## config.mk

```make
export PLATFORM = ihp-sg13g2
export DESIGN_NAME = traffic_light_ctrl
export DESIGN_NICKNAME = d
export VERILOG_FILES = /design/src/rtl/tlc_pkg.sv /design/src/rtl/tlc_sec_tick.sv /design/src/rtl/traffic_light_ctrl.sv
export SDC_FILE = /design/constraint.sdc
export NUM_CORES = 1
export LEC_CHECK = 0
export ABC_AREA = 1
export BUFFER_PORTS_ARGS = -buffer_cell sg13g2_buf_2
export CAP_MARGIN = 20
export CORE_AREA = 20 20 83 86
export DETAILED_ROUTE_END_ITERATION = 10
export DIE_AREA = 0 0 103 106
export SLEW_MARGIN = 20
export SYNTH_ARGS = -nofsm -noshare
export SYNTH_HDL_FRONTEND = slang
export SYNTH_HIERARCHICAL = 1
export SYNTH_SLANG_ARGS = --single-unit
```

## constraint.sdc

```tcl
create_clock -name clk -period 1.2 [get_ports clk]
set_input_delay 0.06 -clock clk [delete_from_list [all_inputs] [get_ports clk]]
set_output_delay 0.06 -clock clk [all_outputs]
set_load 0.05 [all_outputs]
```

## src/rtl/tlc_pkg.sv

```systemverilog
// Shared types, light codes and phase helpers for the T-junction traffic light controller.
package tlc_pkg;

    typedef logic [2:0] light_t;

    localparam light_t RED    = 3'b100;
    localparam light_t YELLOW = 3'b010;
    localparam light_t GREEN  = 3'b001;

    typedef enum logic [2:0] {
        S1 = 3'd0,
        S2 = 3'd1,
        S3 = 3'd2,
        S4 = 3'd3,
        S5 = 3'd4,
        S6 = 3'd5
    } state_t;

    typedef enum logic [1:0] {
        DUR_MG = 2'd0,
        DUR_Y  = 2'd1,
        DUR_TG = 2'd2,
        DUR_SG = 2'd3
    } dur_sel_t;

    function automatic dur_sel_t dur_sel(input state_t s);
        dur_sel_t sel;
        case (s)
            S1:         sel = DUR_MG;
            S2, S4, S6: sel = DUR_Y;
            S3:         sel = DUR_TG;
            S5:         sel = DUR_SG;
            default:    sel = DUR_MG;
        endcase
        return sel;
    endfunction

    function automatic state_t next_phase(input state_t s);
        state_t nxt;
        case (s)
            S1:      nxt = S2;
            S2:      nxt = S3;
            S3:      nxt = S4;
            S4:      nxt = S5;
            S5:      nxt = S6;
            S6:      nxt = S1;
            default: nxt = S1;
        endcase
        return nxt;
    endfunction

    // Counter width able to hold 0..n-1, never narrower than one bit.
    function automatic int unsigned width_of(input int unsigned n);
        return (n > 32'd1) ? $clog2(n) : 32'd1;
    endfunction

endpackage

```

## src/rtl/tlc_sec_tick.sv

```systemverilog
// Seconds prescaler: emits a one-cycle tick every CLK_PER_SEC clock cycles.
module tlc_sec_tick
    import tlc_pkg::*;
#(
    parameter int CLK_PER_SEC = 1
) (
    input  logic clk,
    input  logic rst,
    output logic tick
);

    localparam int unsigned PW = width_of(CLK_PER_SEC);
    localparam logic [PW-1:0] P_LAST = PW'(CLK_PER_SEC - 1);
    localparam logic [PW-1:0] P_ONE  = PW'(1);

    logic [PW-1:0] r_cnt;

    // Free-running 0..CLK_PER_SEC-1 counter, wrapping in the tick cycle.
    always_ff @(posedge clk) begin
        if (rst) begin
            r_cnt <= '0;
        end else if (r_cnt == P_LAST) begin
            r_cnt <= '0;
        end else begin
            r_cnt <= r_cnt + P_ONE;
        end
    end

    assign tick = (r_cnt == P_LAST);

endmodule

```

## src/rtl/traffic_light_ctrl.sv

```systemverilog
// Six-phase timed Moore FSM driving four one-hot {R,Y,G} signal heads at a T-junction.
module traffic_light_ctrl
    import tlc_pkg::*;
#(
    parameter int CLK_PER_SEC = 1,
    parameter int T_MG        = 7,
    parameter int T_Y         = 2,
    parameter int T_TG        = 5,
    parameter int T_SG        = 3
) (
    input  logic       clk,
    input  logic       rst,
    output logic [2:0] light_M1,
    output logic [2:0] light_S,
    output logic [2:0] light_M2,
    output logic [2:0] light_MT
);

    localparam int MAX_A   = (T_MG > T_Y) ? T_MG : T_Y;
    localparam int MAX_B   = (T_TG > T_SG) ? T_TG : T_SG;
    localparam int MAX_DUR = (MAX_A > MAX_B) ? MAX_A : MAX_B;
    localparam int unsigned TW = width_of(MAX_DUR);

    localparam logic [TW-1:0] T_LAST_MG = TW'(T_MG - 1);
    localparam logic [TW-1:0] T_LAST_Y  = TW'(T_Y - 1);
    localparam logic [TW-1:0] T_LAST_TG = TW'(T_TG - 1);
    localparam logic [TW-1:0] T_LAST_SG = TW'(T_SG - 1);
    localparam logic [TW-1:0] T_ONE     = TW'(1);

    logic          w_tick;
    logic          w_phase_end;
    logic [TW-1:0] w_last;
    logic [TW-1:0] r_timer;
    logic [TW-1:0] w_timer_nxt;
    state_t        r_state;
    state_t        w_state_nxt;
    light_t        w_m1;
    light_t        w_m2;
    light_t        w_mt;
    light_t        w_s;

    tlc_sec_tick #(
        .CLK_PER_SEC (CLK_PER_SEC)
    ) u_sec_tick (
        .clk  (clk),
        .rst  (rst),
        .tick (w_tick)
    );

    // Last timer value of the current phase, in seconds minus one.
    always_comb begin
        w_last = T_LAST_MG;
        case (dur_sel(r_state))
            DUR_MG:  w_last = T_LAST_MG;
            DUR_Y:   w_last = T_LAST_Y;
            DUR_TG:  w_last = T_LAST_TG;
            DUR_SG:  w_last = T_LAST_SG;
            default: w_last = T_LAST_MG;
        endcase
    end

    assign w_phase_end = w_tick && (r_timer == w_last);

    // Phase sequencing; unused encodings fall back to S1 with a cleared timer.
    always_comb begin
        w_state_nxt = r_state;
        w_timer_nxt = r_timer;
        case (r_state)
            S1, S2, S3, S4, S5, S6: begin
                if (w_phase_end) begin
                    w_state_nxt = next_phase(r_state);
                    w_timer_nxt = '0;
                end else if (w_tick) begin
                    w_state_nxt = r_state;
                    w_timer_nxt = r_timer + T_ONE;
                end else begin
                    w_state_nxt = r_state;
                    w_timer_nxt = r_timer;
                end
            end
            default: begin
                w_state_nxt = S1;
                w_timer_nxt = '0;
            end
        endcase
    end

    // State and timer registers; reset wins over a coincident phase end.
    always_ff @(posedge clk) begin
        if (rst) begin
            r_state <= S1;
            r_timer <= '0;
        end else begin
            r_state <= w_state_nxt;
            r_timer <= w_timer_nxt;
        end
    end

    // Head decode; an illegal state shows all-red.
    always_comb begin
        w_m1 = RED;
        w_m2 = RED;
        w_mt = RED;
        w_s  = RED;
        case (r_state)
            S1: begin w_m1 = GREEN;  w_m2 = GREEN;  w_mt = RED;    w_s = RED;    end
            S2: begin w_m1 = GREEN;  w_m2 = YELLOW; w_mt = RED;    w_s = RED;    end
            S3: begin w_m1 = GREEN;  w_m2 = RED;    w_mt = GREEN;  w_s = RED;    end
            S4: begin w_m1 = YELLOW; w_m2 = RED;    w_mt = YELLOW; w_s = RED;    end
            S5: begin w_m1 = RED;    w_m2 = RED;    w_mt = RED;    w_s = GREEN;  end
            S6: begin w_m1 = RED;    w_m2 = RED;    w_mt = RED;    w_s = YELLOW; end
            default: begin w_m1 = RED; w_m2 = RED; w_mt = RED; w_s = RED; end
        endcase
    end

    assign light_M1 = w_m1;
    assign light_M2 = w_m2;
    assign light_MT = w_mt;
    assign light_S  = w_s;

endmodule

```

# Word-level counts from Yosys, hierarchy flattened
# Index checks and enable logic that the tools add are counted.
[word_totals] register_bits=7 latchBits=0 mem_bits_rw=0 rom_bits=0 inputBits=2 out_inout_bits=12 wordCells=32 n_memories=0
[classes] addsub=2 multipliers=0 div_mod_pow=0 order_cmp=0 n_eq_ne=9 shifts=0 n_mux=7 bitwise_logic=2 reduce_logical=9
[ops] operator="case mux 3 bit (2 select lines)" count=4
[ops] operator="case mux 3 bit (5 select lines)" count=1
[ops] operator="case mux 3 bit (4 select lines)" count=1
[ops] operator="OR reduction 3 bit" count=3
[ops] operator="equality test 3 x 2 -> 1 bit, second input constant" count=2
[ops] operator="equality test 3 bit, second input constant" count=2
[ops] operator="case mux 2 bit (3 select lines)" count=1
[ops] operator="OR reduction 6 bit" count=1
[ops] operator="equality test 2 bit, second input constant" count=2
[ops] operator="OR reduction 2 bit" count=2
[ops] operator="adder 3 x 1 -> 3 bit, second input constant" count=1
[ops] operator="equality test 3 x 1 -> 1 bit, second input constant" count=1
[ops] operator="equality test 3 bit" count=1
[ops] operator="zero test 3 bit" count=1
[ops] operator="equality test 2 x 1 -> 1 bit, second input constant" count=1
[ops] operator="zero test 2 bit" count=1
[ops] operator="NOT 1 bit" count=2
[ops] operator="adder 1 bit, second input constant" count=1
[ops] operator="logical AND 1 bit" count=1

# Longest topological paths before layout
# Gate-level depths: netlist of the first run.
[logic_depth] word_depth=8 mapped_depth=9 depth_no_buf=9

# By module
# Netlist of the first run, hierarchy kept.
[modules_own_cells] mod="traffic_light_ctrl" n_inst=1 cells_per_inst=64 area_per_inst_um2=798.3 seq_area_each_um2=293.9
[modules_own_cells] mod="tlc_sec_tick" n_inst=1 cells_per_inst=4 area_per_inst_um2=70.8 seq_area_each_um2=49.0

# Worst setup path after synthesis of the first run
# No wires, ideal clock.
[synth_path] path_kind="register -> register" startpoint="register r_state[1]" endpoint="register r_state[1]" setup_time_ps=119 arrival_ps=1270 required_ps=1081 path_slack_ps=-190 stages_incl_launch_ff=7 n_path_buf=0 synth_period_minus_slack_ps=1390 cell_sequence="dfrbpq_1 nand2_1 nor2_1 nor2_1 nand3_1 nand2_1 nor2b_2"
[synth_between] elab_chain_cells=7 elab_cells_between_ends=19 classes_between="eq/ne (9); mux (3); bitwise (1); reduce/logical (6)"
[synth_rtl] item="from (decl)" line="traffic_light_ctrl.sv:35" rtl="state_t r_state;"
[synth_rtl] item="from (signal assigned)" line="traffic_light_ctrl.sv:94" rtl="r_state <= w_state_nxt;"
[synth_rtl] item="equality test 3 bit, or another cell as far along" line="tlc_pkg.sv:28, traffic_light_ctrl.sv:68"
[synth_rtl] item="OR reduction 3 bit" line="tlc_pkg.sv:28" rtl="case (s)"
[synth_rtl] item="case mux 2 bit (3 select lines)" line="tlc_pkg.sv:28"
[synth_rtl] item="equality test 2 bit, or another cell as far along" line="traffic_light_ctrl.sv:53" rtl="case (dur_sel(r_state))"
[synth_rtl] item="case mux 3 bit (4 select lines)" line="traffic_light_ctrl.sv:53"
[synth_rtl] item="equality test 3 bit" line="traffic_light_ctrl.sv:62" rtl="assign w_phase_end = w_tick && (r_timer == w_last);"
[synth_rtl] item="logical AND 1 bit" line="traffic_light_ctrl.sv:62"
# Parallel ways exist; a longest one is shown, timed or not.
# A chain may end at the register's enable or synchronous reset.

# Final worst setup path of the first run
[layout_path] startpoint="register r_state[0]" endpoint="register r_state[2]"
# The elaborated chain is that of the path after synthesis.

==> metrics, run 1 <==
Synth Register Bits=7; Num CTS Buffers=3; Initial Util=23.0%; part of the cycle the worst path needs=84.6%; first-pass GRT wire length=2640 um; Power Total=0.458 mW; worst min-delay path class=in -> reg; fin area=1050 um2; clk sinks=7; layout cell share with drive strength beyond 1=36.4%; Total Routing Usage GR=2.26%; Post-Synthesis Cells=68; type of origin of the critical path=flip-flop; antenna fix cells=0; Resized cells post-CTS=0; Routed Antenna Nets=0; status=complete, no violations; combined area of the multi-input logic cells=454 um2; Clock transition at path regs=40 ps; Port Buffers=13; post-layout minimum cycle time=around 1000 ps; leading cell types by total area after synthesis=dfrbpq_1, nand2_1, nor2_1, nand2_2, nand3_1; root buffer cell=buf_2; Power Dens Cells=437 nW/um2; worst-path cell chain=inv_2 -> nand2_1 -> nand2_1 -> nand2_1 -> nand2_1 -> nor2_2 -> nand2_2 -> nand2_1 -> nor2b_2; H-tree levels=1; Worst path most repeated cell=nand2_1; Avg WL per Cell=between 15 and 20 um; average size of a mapped cell=~13 um2; drt drc=0; DR iter-0 viols=16; Synth area leader=dfrbpq_1; DP Area=slightly above 1000 um2; Worst Tran Pin Value=193 ps; Setup Skew=2.43 ps; DIE HEIGHT=106 um; slowest stage delay, CP=300 ps; worst path required time=between 1000 and 1500 ps; max-slew violation count=0; Detail Placement HPWL=1290 um; grt total ovfl=0; sequential area share after synthesis=around two fifths; Vias=437; DR pass1 iterations=4; Critical Path Fanout Max=8; largest net degree at the start of global routing=9; top post-synthesis cells by count=nand2_1, nor2_1, dfrbpq_1; FF+latch area=343 um2; worst skew pair latency=150 ps; Worst setup EP type=flip-flop; main flop type after synthesis=dfrbpq_1; RSZ-0062 raised after global routing=no; die area=10,900 um2; DR vias/cell=4.97; Final Hold Viols=0; Mapped Area=869 um2; max_cap viols=0; initial antenna violation count=0; Synth-to-Final Area Change=20.7%; die extent in x=103 um; row cnt=16; Hold-fix buffers, CTS=0; nets@finish=91; post-synth top area share=between 30% and 40%; Netlist cell types=16; total wire length=between 1500 and 2000 um; CTS tree=done; count leader, synth=nand2_1; CTS max path bufs=2; WP data arrival=1050 ps; Filler cells=278; Max IR drop VDD=~0.0025 V; slowest CP cell=dfrbpq_1; yosys warns=4; Static Leakage=171 nW; setup bufs post-CTS=0; # Taps=0; max-fanout violation count=0; FF-to-FF setup slack=180 ps; core area=3770 um2; Setup Crit Path Kind=reg -> reg; Max-slew headroom=92.3%; Layout Utilization=27.8%; FMAX=985 MHz; global placer's final weighted congestion=0.516; IO Pins=14; vias in the first global route=a little under 500; setup violators final=0
worst paths after layout:
kind,from,to,depth (start not counted)
worst max-delay path,r_state[0],r_state[2],9
worst min-delay path,rst,r_state[1],4
worst max register to register,r_state[0],r_state[2],9
worst min register to register,r_timer[0],r_timer[0],2
final cells by class:
class	instances	area share, %
clock buffer	3	2.60
tie	8	5.54
inverter	6	4.15
clock inverter	1	0.519
sequential	7	32.7
timing repair buffer	13	11.2
multi-input combinational	50	43.3
worst max-delay path, delay by kind of cell (launching register included):
kind | cells | cell delay, ps
flip-flops | 1 | 300
buffers and inverters | 1 | 70
AND/OR/NAND/NOR | 8 | 530
sequential cells by signal (all words and copies together), names as in the netlist:
signal            cells
r_state               3
u_sec_tick/r_cnt      1
r_timer               3
cell families after synthesis:
kind of cell / count (synthesis) / synth area share [%]
buffers and inverters: 8 / 6.68
AND/OR/NAND/NOR: 44 / 43.2
other: 3 / 2.51
XOR/XNOR: 3 / 5.01
flip-flops: 7 / 39.5
AO/OA/AOI/OAI: 3 / 3.13
cells in the final DEF, fill, tap and decap left out:
cell / synthesis / layout
xnor2_1: 3 / 3
tiehi: 2 / 7
nor2b_2: 4 / 4
nand2b_1: 1 / 1
nand3_1: 6 / 6
inv_4: 1 / 1
nand2_2: 5 / 5
inv_2: 3 / 3
a21oi_1: 3 / 3
nand2_1: 16 / 16
buf_2: 0 / 16
dfrbpq_1: 7 / 7
inv_1: 2 / 3
tielo: 1 / 1
nor2_2: 1 / 3
nor2_1: 11 / 9
power by group:
group | internal (mW) | switching, mW
Sequential | 0.323 | 0.00476
Clock | 0.0518 | 0.0532
Combinational | 0.00995 | 0.0152
stage by stage:
step / setup TNS (ps) / worst slack [ps] / hold slack (ps) / std cells
finish: 0 / 184 / 126 / 88
global route: 0 / 50.0 / 128 / 88
CTS: 0 / 184 / 121 / 88
detailed placement: 0 / 203 / 283 / 84
global placement: 0 / 210 / 293 / 84
floorplan: -17.2 / -17.2 / 209 / 73
routing by layer:
metal | up-vias | wire length (um) | global-route usage [%]
Metal5 | - | 0 | 0
Metal4 | 0 | 10 | 0
Metal3 | 4 | 826 | 4.18
Metal2 | 191 | 735 | 4.97
Metal1 | 242 | - | -
Power figures use the tool's default switching activity.
==> run 2, diff against run 1 <==
- clock period: 1.2 -> 0.8 ns (I/O delays scaled with it)
==> metrics, run 2 (same netlist as run 1, synthesis figures left out) <==
failing checks=negative setup slack; max_cap viols=0 (unchanged); CTS max path bufs=2 (unchanged); IO Pins=14 (unchanged); clk sinks=7 (unchanged); H-tree levels=1 (unchanged); type of origin of the critical path=flip-flop; total wire length=1840 um (+17%); initial antenna violation count=0 (unchanged); status=finished, violations left; part of the cycle the worst path needs=112% (+28 points); Power Total=0.697 mW (+52%); grt total ovfl=0 (unchanged); Num CTS Buffers=3 (unchanged); Total Routing Usage GR=2.54% (+0.28 points); die extent in x=103 um (unchanged); Critical Path Fanout Max=5 (-3); HP Start=rst; global placer's final weighted congestion=0.525 (+1.7%); Initial Util=23.0% (unchanged); worst skew pair latency=150 ps (about the same); hold depth=4 (unchanged); max-fanout violation count=0 (unchanged); largest net degree at the start of global routing=6 (-3); Detail Placement HPWL=1520 um (+17%); Setup Crit Path Kind=reg -> reg; Vias=466 (+6.6%); DIE HEIGHT=106 um (unchanged); Routed Metal4 length=0 um (-100%); Routed Antenna Nets=0 (unchanged); RR Startpoint=r_state[2]; max-slew violation count=0 (unchanged); antenna fix cells=0 (unchanged); Worst setup EP type=flip-flop; DR pass1 iterations=4 (unchanged); row cnt=16 (unchanged); commonest non-fill, non-tap cell in the layout=nand2_2; r2r endpoint=r_state[2]; vias in the first global route=495 (+2.7%); Worst Tran Pin Value=126 ps (-67.9 ps); nets@finish=107 (+18%); top flop regs=r_state (3), r_timer (3), u_sec_tick/r_cnt (1); R2R cell count=8 (-1); DR iter-0 viols=18 (+2); core area=3770 um2 (unchanged); DR vias/cell=4.48 (-9.8%); # Taps=0 (unchanged); Synth-to-Final Area Change=60.3%; FMAX=1110 MHz (+13%); Non-Filler Instances=104 (+18%); crit path from=r_state[2]; FF-to-FF setup slack=-100 ps (-280 ps); dpl ws=-118 ps (-321 ps); first-pass GRT wire length=2970 um (+13%); Max-slew headroom=95.0% (+2.7 points); Layout Utilization=36.9% (+9.1 points); Power Dens Cells=501 nW/um2 (+15%); Port Buffers=13 (unchanged); Static Leakage=159 nW (-6.7%); root buffer cell=buf_2; setup violators final=11 (+11); final worst setup slack=-97.4 ps (-282 ps); RSZ-0062 raised after global routing=yes; routed wl Metal3=796 um (-3.6%); WP data arrival=930 ps (-120 ps); Hold-fix buffers, CTS=0 (unchanged); drt drc=0 (unchanged); die area=10,900 um2 (unchanged); CTS tree=done; Avg WL per Cell=17.7 um (-0.95%); Clock transition at path regs=50 ps (about the same); Filler cells=249 (-10%); worst min-delay path class=in -> reg; CP endpoint=r_state[2]; Final Hold Viols=0 (unchanged); commonest non-fill, non-tap cells in the layout=nand2_2, buf_2, buf_8; worst path required time=840 ps (-390 ps); highest routed layer=Metal3; layout cell share with drive strength beyond 1=51.9% (+16 points); Placed Cells=97 (+15%); Max IR drop VDD=0.00433 V (+73%); wl on Metal2=1040 um (+42%); post-layout minimum cycle time=897 ps (-118 ps); Setup Skew=0.861 ps (-1.57 ps)
-- run 2: changes by cell type in the layout (fill, tap and decap cells not counted), sizes merged --
cell and change:
buf +16
-- run 2: worst min path at each step --
stage	to	slack, ps
2_1_floorplan	r_state[1]	190
3_3_place_gp	r_state[2]	250
3_5_place_dp	r_state[2]	260
4_1_cts	r_state[2]	90
5_1_grt	r_state[2]	100
6_report	r_state[2]	90
-- run 2: repair_timing --
action                     4_1_cts  5_1_grt
pin swaps                        3        2
setup endpoints to repair       14       17
setup buffers                    0        3
gates resized for setup         23       15
-- run 2: per-stage QoR --
stage / instance area (um2) / setup TNS (ps) / hold WS [ps]
finish: 1390 / -687 / 94.0
global route: 1390 / -1470 / 103
CTS: 1280 / -716 / 91.1
detailed placement: 1120 / -695 / 257
global placement: 1120 / -486 / 254
floorplan: 927 / -1290 / 189
-- run 2: cell type report --
| cell class | instances | area [um2] | area share [%] |
|---|---|---|---|
| multi-input cells | 50 | 499 | 35.8 |
| repair buffers | 29 | 412 | 29.6 |
| flip-flops and latches | 7 | 348 | 25.0 |
| tie cells | 8 | 58.1 | 4.17 |
| inverters | 6 | 43.5 | 3.12 |
| clock buffers | 3 | 27.2 | 1.95 |
| clock inverters | 1 | 5.44 | 0.391 |
-- run 2: per-layer routing --
layer / up-vias / global-route usage [%]
Metal1: 274 / -
Metal2: 192 / 6.44
Metal3: 0 / 4.08
Metal4: 0 / 0
Metal5: - / 0
-- run 2: report_power, final --
part           internal, mW  total, mW  switching, mW
clock network        0.0778      0.161         0.0831
registers             0.485      0.490        0.00526
logic                0.0188     0.0462         0.0273
total                 0.582      0.697          0.116
-- run 2: critical path: stages (launching register included) --
cell      delay, ps
dfrbpq_2        220
inv_2            40
nand2_2          40
nand2_1          50
nand2_1          40
nor2b_2         140
nand2_2         100
nand2_1          50
nor2b_2          90
==> run 3, diff against run 2 <==
- CORE_AREA: 20 20 83 86 -> 18 18 81 84
- DIE_AREA: 0 0 103 106 -> 0 0 99 102
- RECOVER_POWER: unset -> 100
==> metrics, run 3 (same netlist as run 1, synthesis figures left out) <==
worst min-delay path class=in -> reg; Total Routing Usage GR=2.65% (+0.11 points); fin area=1340 um2 (-3.8%); final worst setup slack=-103 ps (-5.60 ps); Critical Path Fanout Max=4 (-1); IO Pins=14 (unchanged); Placed Cells=96 (-1.0%); Detail Placement HPWL=1440 um (-4.7%); core area=4010 um2 (+6.2%); clock power share=22.8% (-0.3 points); setup TNS=-615 ps (+71.8 ps); drt drc=0 (unchanged); FMAX=1110 MHz (-0.62%); Worst setup EP type=flip-flop; H-tree levels=1 (unchanged); top flop regs=r_state (3), r_timer (3), u_sec_tick/r_cnt (1); max-fanout violation count=0 (unchanged); Clock transition at path regs=50 ps (about the same); Routed Metal4 length=17 um (+17 um); dpl ws=-98.9 ps (+19.6 ps); DR pass1 iterations=4 (unchanged); Hold-fix buffers, CTS=0 (unchanged); Vias=466 (unchanged); die extent in x=99 um (-3.9%); nets@finish=107 (unchanged); CTS tree=done; part of the cycle the worst path needs=113% (+0.70 points); status=finished, violations left; type of origin of the critical path=flip-flop; Port Buffers=13 (unchanged); WP data arrival=940 ps (about the same); switching share of power=16.2% (-0.42 points); row cnt=17 (+1); DR vias/cell=4.48 (unchanged); antenna fix cells=0 (unchanged); worst path required time=840 ps (about the same); max_cap viols=0 (unchanged); Routed Antenna Nets=0 (unchanged); DIE HEIGHT=102 um (-3.8%); routed wl Metal3=746 um (-6.3%); Max-slew headroom=92.8% (-2.2 points); first-pass GRT wire length=2910 um (-2.0%); # Taps=0 (unchanged); Power Total=0.693 mW (-0.58%); commonest non-fill, non-tap cell in the layout=buf_2; Avg WL per Cell=16.7 um (-5.5%); global placer's final weighted congestion=0.442 (-16%); hold_ws=121 ps (+26.7 ps); Power Dens Cells=517 nW/um2 (+3.3%); post-layout minimum cycle time=903 ps (+5.60 ps); Initial Util=21.7% (-1.4 points); Max IR drop VDD=0.00514 V (+19%); Reg power frac=70.7% (+0.4 points); Worst Tran Pin Value=182 ps (+56.1 ps); CTS max path bufs=2 (unchanged); DP Area=1120 um2 (-0.65%); setup violators final=11 (unchanged); P_sw=0.112 mW (-3.1%); P_int=0.581 mW (about the same); grt total ovfl=0 (unchanged); Final Hold Viols=0 (unchanged); wl on Metal2=973 um (-6.6%); failing checks=negative setup slack; RSZ-0062 raised after global routing=yes; layout cell share with drive strength beyond 1=53.8% (+1.9 points); initial antenna violation count=0 (unchanged); FF-to-FF setup slack=-100 ps (about the same); Num CTS Buffers=3 (unchanged); max-slew violation count=0 (unchanged); root buffer cell=buf_2; DR iter-0 viols=16 (-2); Setup Skew=3.19 ps (+2.33 ps); largest net degree at the start of global routing=6 (unchanged); worst skew pair latency=150 ps (about the same); commonest non-fill, non-tap cells in the layout=buf_2, nand2_2, buf_1; Non-Filler Instances=104 (unchanged); Layout Utilization=33.4% (-3.5 points); total wire length=1740 um (-5.5%); die area=10,100 um2 (-7.5%); Synth-to-Final Area Change=54.3%; Static Leakage=175 nW (+10%); vias in the first global route=493 (-0.40%); Setup Crit Path Kind=reg -> reg; Comb power frac=6.5% (about the same); clk sinks=7 (unchanged)
-- run 3: cell types whose count changed in the layout (fill, tap and decap cells not counted) --
cell	before	now
nor2_2	7	8
buf_8	11	7
nor2_1	5	4
nand2_1	9	7
buf_2	11	15
nand2_2	12	14
a21oi_2	1	0
a21oi_1	2	3
-- run 3: repair_timing --
action,CTS,global route
setup endpoints to repair,14,15
pin swaps,4,4
setup buffers,3,1
gates resized for setup,25,9
-- run 3: worst max-delay path: stages, from the launching register on --
cell	delay [ps]
dfrbpq_2	210
buf_2	80
nand2_2	60
nand3_1	50
nand2_2	50
nor2b_2	90
nand2_2	110
nand2_1	50
nor2b_2	90
-- run 3: metal layers --
layer,up-vias,GRT usage [%],part of all wire (%)
Metal5,-,0,0
Metal4,0,0,0.98
Metal3,6,4.27,43
Metal2,184,6.54,56
Metal1,276,-,-
-- run 3: worst paths after layout --
path                         start          to  cells after the start
setup / recovery        r_state[2]  r_state[0]                      8
hold / removal                 rst  r_state[0]                      4
setup reg to reg        r_state[2]  r_state[0]                      8
hold reg to reg   u_sec_tick/r_cnt  r_timer[0]                      3
-- run 3: cell type report --
class                      count  area (um2)
clock inverter                 1        5.44
timing repair buffer          29         354
tie                            8        58.1
clock buffer                   3        27.2
inverter                       6        43.5
fill                         272        2670
multi-input combinational     50         504
sequential                     7         348
-- run 3: power by group through the flow --
stage	Sequential, mW	Combinational (mW)	Clock (mW)
6_report	0.490	0.0452	0.158
5_1_grt	0.490	0.0513	0.184
4_1_cts	0.490	0.0446	0.165
3_5_place_dp	0.496	0.0411	0
3_3_place_gp	0.496	0.0403	0
2_1_floorplan	0.497	0.0308	0
